**src/rtl/shift_exec_stage.sv**
```systemverilog
// Registered execute-stage shift unit: SLL / SRA / ROR on a 16-bit operand,
// two-register (operand, result) pipeline with valid/ready on both sides.
module shift_exec_stage #(
  parameter int WIDTH = 16
) (
  input  logic             clk,
  input  logic             rst,
  input  logic             in_valid,
  output logic             in_ready,
  input  logic [1:0]       in_op,
  input  logic [WIDTH-1:0] in_data,
  input  logic [3:0]       in_shamt,
  output logic             out_valid,
  input  logic             out_ready,
  output logic [WIDTH-1:0] out_data,
  output logic             out_z,
  output logic             out_n,
  output logic             out_err
);

  typedef enum logic [1:0] {
    OP_SLL = 2'b00,
    OP_SRA = 2'b01,
    OP_ROR = 2'b10,
    OP_ILL = 2'b11
  } op_e;

  logic             s1_valid;
  op_e              s1_op;
  logic [WIDTH-1:0] s1_data;
  logic [3:0]       s1_shamt;

  logic             s2_adv;
  logic             accept;

  logic [WIDTH-1:0] ror_1, ror_2, ror_4, ror_8;
  logic [WIDTH-1:0] result;

  assign s2_adv   = s1_valid && (!out_valid || out_ready);
  assign in_ready = !s1_valid || s2_adv;
  assign accept   = in_valid && in_ready;

  // Rotate right as four power-of-two stages, one per shamt bit.
  assign ror_1 = s1_shamt[0] ? {s1_data[0],   s1_data[WIDTH-1:1]} : s1_data;
  assign ror_2 = s1_shamt[1] ? {ror_1[1:0],   ror_1[WIDTH-1:2]}   : ror_1;
  assign ror_4 = s1_shamt[2] ? {ror_2[3:0],   ror_2[WIDTH-1:4]}   : ror_2;
  assign ror_8 = s1_shamt[3] ? {ror_4[7:0],   ror_4[WIDTH-1:8]}   : ror_4;

  // NOTE: every always_comb output gets a default first so no path leaves it
  // unassigned; an unassigned path would infer a latch.
  always_comb begin
    result = s1_data;
    unique case (s1_op)
      OP_SLL:  result = s1_data << s1_shamt;
      OP_SRA:  result = WIDTH'($signed(s1_data) >>> s1_shamt);
      OP_ROR:  result = ror_8;
      OP_ILL:  result = s1_data;
      default: result = s1_data;
    endcase
  end

  // NOTE: sequential state uses non-blocking assignments so every register
  // samples pre-edge values regardless of statement order.
  // NOTE: the operand payload is left unreset; it is only observed while
  // s1_valid is set, which does reset.
  always_ff @(posedge clk) begin
    if (accept) begin
      s1_op    <= op_e'(in_op);
      s1_data  <= in_data;
      s1_shamt <= in_shamt;
    end
  end

  always_ff @(posedge clk or posedge rst) begin
    if (rst) begin
      s1_valid <= 1'b0;
    end else if (accept) begin
      s1_valid <= 1'b1;
    end else if (s2_adv) begin
      s1_valid <= 1'b0;
    end
  end

  // Result register: the whole payload holds while stalled by out_ready.
  always_ff @(posedge clk or posedge rst) begin
    if (rst) begin
      out_valid <= 1'b0;
      out_data  <= '0;
      out_z     <= 1'b0;
      out_n     <= 1'b0;
      out_err   <= 1'b0;
    end else if (s2_adv) begin
      out_valid <= 1'b1;
      out_data  <= result;
      out_z     <= (result == '0);
      out_n     <= result[WIDTH-1];
      out_err   <= (s1_op == OP_ILL);
    end else if (out_ready) begin
      out_valid <= 1'b0;
    end
  end

endmodule

```
**config.mk**
```make
export PLATFORM = asap7
export DESIGN_NAME = shift_exec_stage
export DESIGN_NICKNAME = d
export VERILOG_FILES = /design/src/rtl/shift_exec_stage.sv
export SDC_FILE = /design/constraint.sdc
export NUM_CORES = 1
export LEC_CHECK = 0
export BUFFER_PORTS_ARGS = -buffer_cell BUFx2_ASAP7_75t_R
export CORE_MARGIN = 1.5
export CORE_UTILIZATION = 30
export CORNER = TC
export DETAILED_ROUTE_END_ITERATION = 10
export GPL_TIMING_DRIVEN = 0
export SYNTH_ARGS = -nofsm -noshare
export SYNTH_HDL_FRONTEND = slang
export SYNTH_SLANG_ARGS = --single-unit
```
**constraint.sdc**
```tcl
# times in ps, capacitances in fF
create_clock -name clk -period 362 [get_ports clk]
set_input_delay 54.3 -clock clk [delete_from_list [all_inputs] [get_ports clk]]
set_output_delay 54.3 -clock clk [all_outputs]
set_load 1 [all_outputs]
```
==> results.md, run 1 <==
- Across the VDD grid, the largest voltage drop is 2.54 mV.
- The register clock-pin slew on the reported worst setup and hold paths is 27 ps.
- Sorting the synthesized cells by area gives the leading types as DFFASRHQNx1_ASAP7_75t_R, DFFHQNx1_ASAP7_75t_R, AO21x1_ASAP7_75t_R.
- The initial utilization of the core area, before any placement, comes to 0.308.
- The clock period could shrink to 361 ps.
- The clock passes through at most 2 buffers.
- For this run, the number of standard cells in the final layout without fillers is 673.
- The area growth from synthesis to layout is 17.9%.
- The timing-limited maximum frequency is 2770 MHz.
- Dividing the detail-routed wire length by the instance count gives 2.45 um.
- The routed length on M4 is 205 um.
- The hold buffer count at CTS is 0.
- The max-capacitance violation count is 0.
- Entering global routing, the biggest net connects 21 pins.
- In this run the mean area of a mapped cell was 0.119 um^2.
- The number of slew-limit violations in the final report is 0.
- The number of top-level design ports is 47.
- Of the synthesized area, sequential elements account for 0.243.
- The static leakage is 0.0496 uW.
- The number of register bits inferred by synthesis is 42.
- The measured slew at the worst slew-check pin is 168 ps.
- The floorplan die width is 16.8 um.
- The count of inserted antenna diode cells is 0.
- Setup repair after global routing could not meet its margin everywhere.
- The vias after detailed routing is 5126.
- The congestion estimate from routability-driven global placement came to 0.633.
- The detail route stage leaves a number of antenna-violating nets equal to 0.
- The worst pin sits at a relative slew slack of 0.476.
- STA puts the critical path data required time at 419 ps.
- The number of hold violations in the final report is 0.
- The number of cells on the worst hold path is 2.
- The clock reaches the later pin of the worst-skew pair after 60 ps.
- The synthesized instance count is 485.
- The maximum net fanout on the critical path is 6.
- Across the routed clock network, the largest skew measured is 4.47 ps.
- Summed over all layers, the global routing overflow is 0.
- The largest single stage delay on the critical path is 81 ps.
- The final layout net count is 598.
- The number of sinks driven by the clock tree is 42.
- The most frequent standard cell in the layout excluding fill and tap cells is BUFx2_ASAP7_75t_R.
- Before antenna repair, the detailed router went through 4 iterations.
- The first-pass GRT wire length is 2.45 mm.
- The summed instance area of the synthesized netlist is 57.5 um^2.
- The worst setup path is launched from a flop.
- The class of the most critical hold timing path is in -> reg.
- The DRC violation count after routing is 0.
- In this run, CTS created clock tree buffers numbering 5.
- The via count of the first global-routing pass was 4456.
- The endpoint type of the worst setup path is a flop.
- The cell with the most instances on the worst path is OA211x2_ASAP7_75t_R.
- The HPWL after detailed placement is 1.31 mm.
- The die extent in y is 16.8 um.
- The depth of the worst register-to-register path is 9.
- The final period utilization is 0.998.
- CTS placed an instance of BUFx4_ASAP7_75t_R at the clock tree root.
- The final design utilization is 0.363.
- For this block, wires on M2 add up to 603 um.
- The endpoint arrival time on the critical path is 418 ps.
- The H-tree was split into 2 levels.
- Wires add up to 1.65 mm.
- In the global route stage, overall resource usage came out at 0.0683.
- In the layout the commonest cells are BUFx2_ASAP7_75t_R, AO21x1_ASAP7_75t_R, INVx1_ASAP7_75t_R.
- In this run, the number of DRC markers left after iteration 0 of detailed routing was 176.
- The signal on the critical path passes through BUFx6f -> AND2x4 -> AO21x2 -> OA221x2 -> OR3x1 -> OA211x2 -> OA211x2 -> AND4x1 -> AO32x1.
- The power per unit of standard cell area is 10900 nW/um^2.
- The total M3 wirelength after detailed routing is 753 um.
- Of all cell types, the one taking the most synthesized area is DFFASRHQNx1_ASAP7_75t_R.
- The CTS tree is done.
- The number of inserted filler cells in the final layout is 941.
- By startpoint and endpoint, the worst setup path is classified as reg -> reg.
- The netlist uses 42 different library cells.
- The die outline area is 284 um^2.
- For this run, the number of Yosys warnings is 1.
- The core region is 187 um^2.
- In the final layout, the share of cells above drive strength 1 is 0.398.
- The cell with the biggest individual delay on the critical path is DFFHQNx2_ASAP7_75t_R.
- Counting tap cells, the placed design contains a total of 650 instances.
- The run finished with clean final reports.
- The total number of placement rows is 50.
- The detail-routed via count per cell is 7.62.
- The share of synthesized area in the top cell type comes to 0.132.
- Buffers placed on the I/O ports in this run total 46.
- Setup violations remaining at the end of the flow were counted as 0.
[power breakdown]
group          leakage (uW)  total (uW)  internal (uW)  switching (uW)
sequential          0.00871         196            172            23.8
combinational        0.0396         444            211             233
clock               0.00129        97.1           49.2            47.8
[state kept, by name (all words and copies together), names as in the netlist]
register   count
out_data      16
s1_data       16
s1_valid       1
s1_op          2
out_z          1
s1_shamt       4
out_err        1
out_valid      1
[stage by stage]
stage | hold slack, ps | setup TNS (ps) | setup WS (ps) | total power, uW | cell area (um^2)
floorplan | 51.1 | 0 | 21.4 | 533 | 58.4
global placement | 58.6 | -2.76 | -2.76 | 612 | 64.6
detailed placement | 59.3 | -6.94 | -6.94 | 614 | 64.6
CTS | 3.03 | 0 | 1.38 | 714 | 66.1
global route | 0.930 | -6.60 | -3.95 | 763 | 67.8
finish | 3.51 | 0 | 0.604 | 737 | 67.8
[what timing repair did]
action                                  CTS  global route
endpoints found under the hold margin     0             0
setup buffers                             1            11
endpoints found under the setup margin    1             2
pin swaps                                 0            11
cloned                                    2             1
gates resized for setup                  11            22
[cell usage after synthesis, drive strengths merged]
library cell	n
NAND3	1
OR2	10
NOR3	3
OA211	35
AO21	60
AO211	3
AO221	6
INV	48
OA31	2
XOR2	1
AND5	1
OR4	3
AOI211	8
AOI221	6
AO32	3
AO222	1
OR3	20
AOI21	11
AND4	10
AND2	20
OA221	2
DFFASRHQN	20
OAI21	8
AO31	1
OA222	1
AOI22	5
XNOR2	1
OA33	2
AND3	10
AO22	18
NOR2	35
TIEHI	1
BUF	43
NAND2	36
OAI22	5
DFFHQN	22
OA21	23
[worst max-delay path, delay by kind of cell, from the launching register on]
kind                   cells  cell delay [ps]
and+or+nand+nor            3               68
AOI/OAI and AO/OA          5              176
buffers and inverters      1               32
DFF                        1               81
[routing by layer]
metal | global-route usage | part of all wire
M2 | 0.159 | 0.37
M3 | 0.128 | 0.46
M4 | 0.0206 | 0.12
M5 | 0.0249 | 0.050
M6 | 0 | 0.00061
M7 | 0 | 0
[final cells by class]
cell class | instances | area (um^2) | area share
flip-flops and latches | 42 | 14.0 | 0.207
inverters | 48 | 2.17 | 0.0320
clock buffers | 7 | 0.919 | 0.0135
clock inverters | 1 | 0.0729 | 0.00107
well taps | 100 | 2.92 | 0.0430
repair buffers | 61 | 4.78 | 0.0705
tie cells | 20 | 0.875 | 0.0129
multi-input cells | 351 | 38.3 | 0.564
plain buffers | 43 | 3.82 | 0.0563
[cell families after synthesis]
logic type	synth area share
flops	0.243
simple gates	0.235
compound gates	0.418
other cells	0.000760
xor+xnor	0.00558
buf+inv	0.0968
[final timing paths]
path | slack (ps) | end | from
max | 0.6 | out_z$_DFFE_PP0P_ | s1_shamt[1]$_DFFE_PP_
min | 4 | out_valid$_DFFE_PP0P_ | out_ready
max reg2reg | 0.6 | out_z$_DFFE_PP0P_ | s1_shamt[1]$_DFFE_PP_
min reg2reg | 57 | out_data[10]$_DFFE_PP0P_ | out_data[10]$_DFFE_PP0P_
max in group asynchronous | 298 | out_data[10]$_DFFE_PP0P_ | rst
min in group asynchronous | 30 | out_data[4]$_DFFE_PP0P_ | rst
(Power assumes the default switching activity.)
==> inputs of run 2 (changes only) <==
--- a/config.mk
+++ b/config.mk
@@ -10,7 +10,6 @@
 export CORE_UTILIZATION = 30
 export CORNER = TC
 export DETAILED_ROUTE_END_ITERATION = 10
-export GPL_TIMING_DRIVEN = 0
 export SYNTH_ARGS = -nofsm -noshare
 export SYNTH_HDL_FRONTEND = slang
 export SYNTH_SLANG_ARGS = --single-unit
==> run 2 against run 1 <==
Combinational power fell by 1%. Largest power group unchanged. Total power shrank 2.7%. Critical path type unchanged. Clock skew down 0.33 ps. Routed wire length shrank 6.3%. First-iteration DRC count fell by 11%. Non-clock buffer count down 9. Worst hold slack better by 4.4 ps. Fmax grew 1.1%.
==> results.md, run 2 (synthesis gave the netlist of run 1 again) <==
- Summing all placed instances gives a cell area of 65.1 um^2.
- The highest layer touched by signal routing is M6.
- VDD sags by at most 2.34 mV.
- The power per unit of standard cell area is 10700 nW/um^2.
- The region available for standard cell placement spans 187 um^2.
- The level count of the clock H-tree is 2.
- For this block, the routed nets add up to 1.54 mm of wire.
- The register clock-pin slew on the reported worst setup and hold paths is 28 ps.
- The smallest clock period supported by the final layout is computed as 357 ps.
- The post-route antenna net violation count is 0.
- For this run, design rule violations remaining after detail routing come to 0.
- In the routed layout, each cell is associated on average with a via count of 7.44.
- The repair_antennas step left the layout with diodes totalling 0.
- The via count of the first global-routing pass is 4407.
- The first-pass GRT wire length is 2.37 mm.
- Dividing the detail-routed wire length by the instance count gives 2.33 um.
- The sum of net half-perimeters after detailed placement is 1.21 mm.
- The final layout net count is 589.
- For the pin with the worst max-slew slack, the measured transition is 167 ps.
- For this run, the top clock speed supported by timing is 2800 MHz.
- The critical path goes through BUFx3 -> BUFx6f -> AND2x4 -> AO21x2 -> OA221x2 -> OR3x1 -> OA211x2 -> OA211x2 -> AND4x1 -> AO32x1.
- The worst clock skew on the final layout is 4.14 ps.
- The number of slew-limit violations in the final report is 0.
- The clock drives 42 sinks.
- The design area is 67.1 um^2.
- The routed length on M4 is 201 um.
- Summed over all cells, the static leakage comes to 0.0491 uW.
- The largest registers in the layout are out_data x16, s1_data x16, s1_shamt x4.
- Leaving out fill and tap cells, the most frequent cell in the layout is AO21x1_ASAP7_75t_R.
- The number of buffer cells added on primary ports is 46.
- For the worst setup path, the data arrival time is 413 ps.
- The tree is rooted in a BUFx4_ASAP7_75t_R.
- In the layout the commonest cells are AO21x1_ASAP7_75t_R, INVx1_ASAP7_75t_R, BUFx2_ASAP7_75t_R.
- The die is 16.8 um tall.
- The startpoint class of the critical path is a flop.
- The fraction of final layout cells with drive strength greater than 1 is 0.378.
- Dividing the final minimum period by the clock period gives 0.987.
- The total number of placement rows is 50.
- The number of DRC violations after detailed-routing iteration 0 is 157.
- The maximum net fanout on the critical path is 7.
- The maximum number of pins on one net before global-route repair is 33.
- The worst setup margin is 4.62 ps.
- Counting stages on the worst path, the most repeated cell is OA211x2_ASAP7_75t_R.
- The tightest min-delay check is of the in -> reg type.
- Counting along the longest clock path gives a buffer depth of 2.
- The largest single stage delay on the critical path is 57 ps.
- The first detailed-routing pass took 4 iterations.
- From left edge to right edge, the die measures 16.8 um.
- The tightest slew margin relative to the limit is 0.477.
- The total grt overflow is 0.
- The final design utilization is 0.360.
- Routability-driven placement finished with a final weighted congestion of 0.620.
- The total routing usage reported by global routing is 0.0646.
- The cell type group with the largest total delay on the critical path is compound AO/OA/AOI/OAI gates.
- TritonCTS created 5 clock buffers.
- The number of top-level design ports is 47.
- For this block, the via count after detailed routing is 4941.
- The number of hold violations in the final report was 0.
- The total of endpoints with negative setup slack in the final report is 0.
- Wire segments on M3 add up to 722 um in the final route.
- OpenSTA, run right after detailed placement, puts the worst setup slack at 3.80 ps.
- After layout, the design draws a total of 717 uW.
- The total buffers and inverters traversed by the critical path is 2.
- TritonCTS built the clock tree.
- The flow ran to the end, and the final reports show no timing, DRC or antenna violations.
- For the worst setup path, the data required time is 417 ps.
- The tool flagged a number of max-cap violations equal to 0.
- The tightest hold path in the finished design has a slack of 7.88 ps.
- From synthesis to final layout, the design area changed by 16.6%.
- The sum of routed wire segments on M2 is 569 um.
- The initial core utilization is 0.308.
- STA classifies the critical path endpoint as a flop.
- The floorplan step defined a die boundary enclosing 284 um^2.
- The largest individual stage delay along the critical path comes from the cell DFFHQNx1_ASAP7_75t_R.
- The worst setup path is of the reg -> reg kind.
- Clock latency on the worst-skew pair, taken at its later pin, is 60 ps.
[run 2: power breakdown]
| part | internal [uW] | switching [uW] |
|---|---|---|
| clock | 29.2 | 51.5 |
| combinational | 214 | 225 |
| sequential | 172 | 25.3 |
[run 2: routing by layer]
layer  track usage  up-vias
M7               0        -
M6               0        0
M5          0.0171        2
M4          0.0235       52
M3           0.122      389
M2           0.152     2614
M1               -     1884
[run 2: worst register-to-register path, stage delays in order (launching register included)]
cell and delay (ps):
DFFHQNx1_ASAP7_75t_R 57, BUFx3_ASAP7_75t_R 29, BUFx6f_ASAP7_75t_R 23, AND2x4_ASAP7_75t_R 23, AO21x2_ASAP7_75t_R 30, OA221x2_ASAP7_75t_R 42
OR3x1_ASAP7_75t_R 28, OA211x2_ASAP7_75t_R 34, OA211x2_ASAP7_75t_R 39, AND4x1_ASAP7_75t_R 18, AO32x1_ASAP7_75t_R 30
[run 2: timing repair]
action / CTS / global route
hold buffers: 0 / 1
endpoints found under the setup margin: 0 / 3
setup buffers: 0 / 4
hold endpoints to repair: 0 / 1
resized for setup: 0 / 15
[run 2: worst paths after layout]
path / start / endpoint / slack (ps) / cells past startpoint
max in group asynchronous: rst / out_data[14]$_DFFE_PP0P_ / 300 / 2
setup / recovery: s1_shamt[1]$_DFFE_PP_ / out_z$_DFFE_PP0P_ / 5 / 10
min in group asynchronous: rst / out_data[7]$_DFFE_PP0P_ / 29 / 2
setup reg to reg: s1_shamt[1]$_DFFE_PP_ / out_z$_DFFE_PP0P_ / 5 / 10
hold / removal: in_valid / s1_valid$_DFFE_PP0P_ / 8 / 3
hold reg to reg: out_data[15]$_DFFE_PP0P_ / out_data[15]$_DFFE_PP0P_ / 57 / 1
[run 2: area by class of cell]
cell class | count | area [um^2]
tie cells | 20 | 0.875
multi-input cells | 351 | 38.2
repair buffers | 95 | 8.16
well taps | 100 | 2.92
clock inverters | 3 | 0.248
clock buffers | 5 | 0.510
fillers | 872 | 120
inverters | 48 | 2.14
flip-flops and latches | 42 | 14.0
[run 2: through the flow]
stage	TNS (ps)	cells
after floorplan	0	504
after global placement	0	648
after detailed placement	0	648
after CTS	0	656
after global routing	-0.229	664
final	0	664
==> inputs of run 3 (changes only) <==
--- a/config.mk
+++ b/config.mk
@@ -6,6 +6,7 @@
 export NUM_CORES = 1
 export LEC_CHECK = 0
 export BUFFER_PORTS_ARGS = -buffer_cell BUFx2_ASAP7_75t_R
+export CORE_ASPECT_RATIO = 0.5
 export CORE_MARGIN = 1.5
 export CORE_UTILIZATION = 30
 export CORNER = TC
==> constraint.sdc (replaced) <==
# times in ps, capacitances in fF
create_clock -name clk -period 295 [get_ports clk]
set_input_delay 44.25 -clock clk [delete_from_list [all_inputs] [get_ports clk]]
set_output_delay 44.25 -clock clk [all_outputs]
set_load 1 [all_outputs]
==> run 3 against run 2 <==
The flow now finishes with violations (setup timing). Critical path depth unchanged. Fmax decreased by 0.77%. First-iteration DRC count increased by 32%. Sequential share of layout area decreased by 2.2 points. Sequential power increased by 21%. Die area increased by 1.8%. Critical endpoint unchanged. Highest routed layer is now M5.
==> results.md, run 3 (synthesis gave the netlist of run 1 again) <==
- The maximum buffer depth of the clock tree is 2.
- The die covers 289 um^2.
- The total M3 wirelength after detailed routing is 744 um.
- The final period utilization is 1.22.
- The total routing usage reported by global routing is 0.0699.
- The min-delay analysis places its worst path in the category in -> reg.
- The first-pass GRT wire length is 2.57 mm.
- Entering global routing, the biggest net connects 27 pins.
- The largest individual stage delay along the critical path comes from the cell DFFHQNx2_ASAP7_75t_R.
- The area growth from synthesis to layout is 30.2%.
- During placement, the flow inserted port buffers numbering 46.
- The core region is 185 um^2.
- The clock reaches the later pin of the worst-skew pair after 59 ps.
- Once routing completed, OpenROAD measured the worst setup slack at -65.1 ps.
- The maximum net fanout on the critical path is 7.
- The total grt overflow is 0.
- The clock net in this run drives a total of 42 sinks.
- The clock buffer count from CTS is 5.
- The final routed wire length divided by cell count is 2.35 um.
- The uppermost layer routed is M5.
- IR analysis of the VDD net gives a maximum drop of 3.10 mV.
- The number of DRC violations after detailed-routing iteration 0 is 208.
- The final sum of negative setup slack is -751 ps.
- The tree is rooted in a BUFx4_ASAP7_75t_R.
- The die extent in y is 12.8 um.
- In this run the count of I/O pins placed on the die edge is 47.
- The worst setup path startpoint is s1_shamt[1]$_DFFE_PP_.
- The sum of routed wire segments on M2 is 697 um.
- Summed over all nets, the switching power comes to 391 uW.
- For the worst setup path, the data required time is 336 ps.
- The run finished, with violations left.
- Setup repair after global routing could not meet its margin everywhere.
- Clock-pin slew was measured on the worst setup and hold paths at 26 ps.
- The first detailed-routing pass took 4 iterations.
- The power per unit of standard cell area is 13000 nW/um^2.
- The capture instance of the worst register-to-register path is out_z$_DFFE_PP0P_.
- The repair_antennas step left the layout with diodes totalling 0.
- The vias after detailed routing is 5444.
- The time the final worst path needs with I/O delays and setup is 360 ps.
- The total number of placement rows is 35.
- Cell internal power was estimated by the tool at 583 uW.
- At the placement stage, the worst setup path has a slack of -63.4 ps.
- At the end of the flow, the number of nets in the layout was 682.
- From left edge to right edge, the die measures 22.6 um.
- The setup path with the least slack is of type reg -> reg.
- The worst register-to-register path begins at s1_shamt[1]$_DFFE_PP_.
- The level count of the clock H-tree is 2.
- The CTS tree is done.
- The number of slew-limit violations in the final report is 0.
- The largest stage delay on the critical path is 79 ps.
- The timing-limited maximum frequency is 2780 MHz.
- The share of total power dissipated in the clock network is 0.099.
- In the layout the commonest cells are BUFx3_ASAP7_75t_R, BUFx2_ASAP7_75t_R, AO21x1_ASAP7_75t_R.
- Once detail routing completed, the nets flagged for antenna violations numbered 0.
- Of the total power, registers draw 0.245.
- The initial utilization of the core area, before any placement, comes to 0.311.
- Of the total power, the share spent switching nets is 0.401.
- The worst setup path is captured at a flop.
- The combinational fraction of design power is 0.656.
- The startpoint class of the critical path is a flop.
- The static leakage is 0.0610 uW.
- The depth of the worst register-to-register path is 10.
- For this run, design rule violations remaining after detail routing come to 0.
- The most critical setup path has its endpoint at out_z$_DFFE_PP0P_.
- The largest registers in the layout are out_data x16, s1_data x16, s1_shamt x4.
- In this run the register-to-register setup slack is -65 ps.
- The via count of the first global-routing pass is 4737.
- At the end of routability-driven placement, the weighted congestion stood at 0.649.
- The startpoint of the tightest hold check path is in_shamt[1].
- The max-capacitance violation count is 0.
- The number of hold violations in the final report is 0.
- The cell with the most instances on the worst path is AND4x1_ASAP7_75t_R.
- Headroom to the max-slew limit came out at 0.468.
- Summed over all layers, the routed wires come to 1.71 mm.
- The detail-routed via count per cell is 7.49.
- The sum of net half-perimeters after detailed placement is 1.40 mm.
- The most frequent standard cell in the layout excluding fill and tap cells is BUFx3_ASAP7_75t_R.
- Traced cell by cell, the critical path runs through BUFx6f -> INVx6 -> BUFx6f -> OA211x2 -> AO21x1 -> OA222x2 -> AND4x1 -> AND4x1 -> AND4x1 -> AO32x1.
- Between clock sinks in the finished design, the worst skew comes to 4.15 ps.
- The routed length on M4 is 214 um.
- The endpoint arrival time on the critical path is 402 ps.
- The final reports fail on setup timing.
- Of the cells placed in the final design, the portion with a size suffix greater than 1 is 0.478.
- For the pin with the worst max-slew slack, the measured transition is 170 ps.
- The total of endpoints with negative setup slack in the final report is 17.
- Hold is met by 2.09 ps.
## run 3: layout make-up
| cell class | instances | area [um^2] |
|---|---|---|
| fillers | 941 | 110 |
| multi-input cells | 351 | 38.3 |
| repair buffers | 188 | 16.7 |
| flip-flops and latches | 42 | 14.0 |
| inverters | 48 | 2.22 |
| well taps | 70 | 2.04 |
| tie cells | 20 | 0.875 |
| clock buffers | 6 | 0.627 |
| clock inverters | 2 | 0.117 |
## run 3: timing repair
item	CTS	global route
hold endpoints to repair	2	6
endpoints found under the setup margin	17	17
hold buffers	2	6
cloned	3	2
pin swaps	9	12
setup buffers	2	0
resized for setup	14	9
## run 3: per-layer routing
metal / global-route usage / vias to the layer above
M1: - / 2070
M2: 0.177 / 2910
M3: 0.126 / 408
M4: 0.0218 / 56
M5: 0.0161 / 0
M6: 0 / 0
M7: 0 / -
## run 3: worst min path at each step
stage / to / slack (ps) / depth (start not counted)
4_1_cts: s1_data[6]$_DFFE_PP_ / 0.5 / 2
2_1_floorplan: out_valid$_DFFE_PP0P_ / 41 / 1
3_3_place_gp: out_data[14]$_DFFE_PP0P_ / 61 / 1
5_1_grt: s1_shamt[1]$_DFFE_PP_ / -0.3 / 2
3_5_place_dp: out_data[2]$_DFFE_PP0P_ / 61 / 1
6_report: s1_shamt[1]$_DFFE_PP_ / 2 / 2
## run 3: stage by stage
stage	instance area (um^2)	total power, uW	instances	util
CTS	74.1	969	719	0.401
floorplan	58.9	661	504	-
detailed placement	72.6	864	704	0.393
global placement	72.6	863	704	0.393
global route	74.9	1010	727	0.406
finish	74.9	975	727	0.406
## run 3: critical path, delay by kind of cell (launching register included)
family / cells / cell delay (ps)
and+or+nand+nor: 3 / 99
DFF: 1 / 79
AOI/OAI and AO/OA: 4 / 106
buffers and inverters: 3 / 57
## run 3: power by group through the flow
stage | Combinational [uW] | Sequential [uW] | Clock (uW)
floorplan | 420 | 240 | 0
global placement | 619 | 244 | 0
detailed placement | 619 | 244 | 0
CTS | 630 | 239 | 100
global route | 663 | 242 | 103
finish | 640 | 239 | 96.4
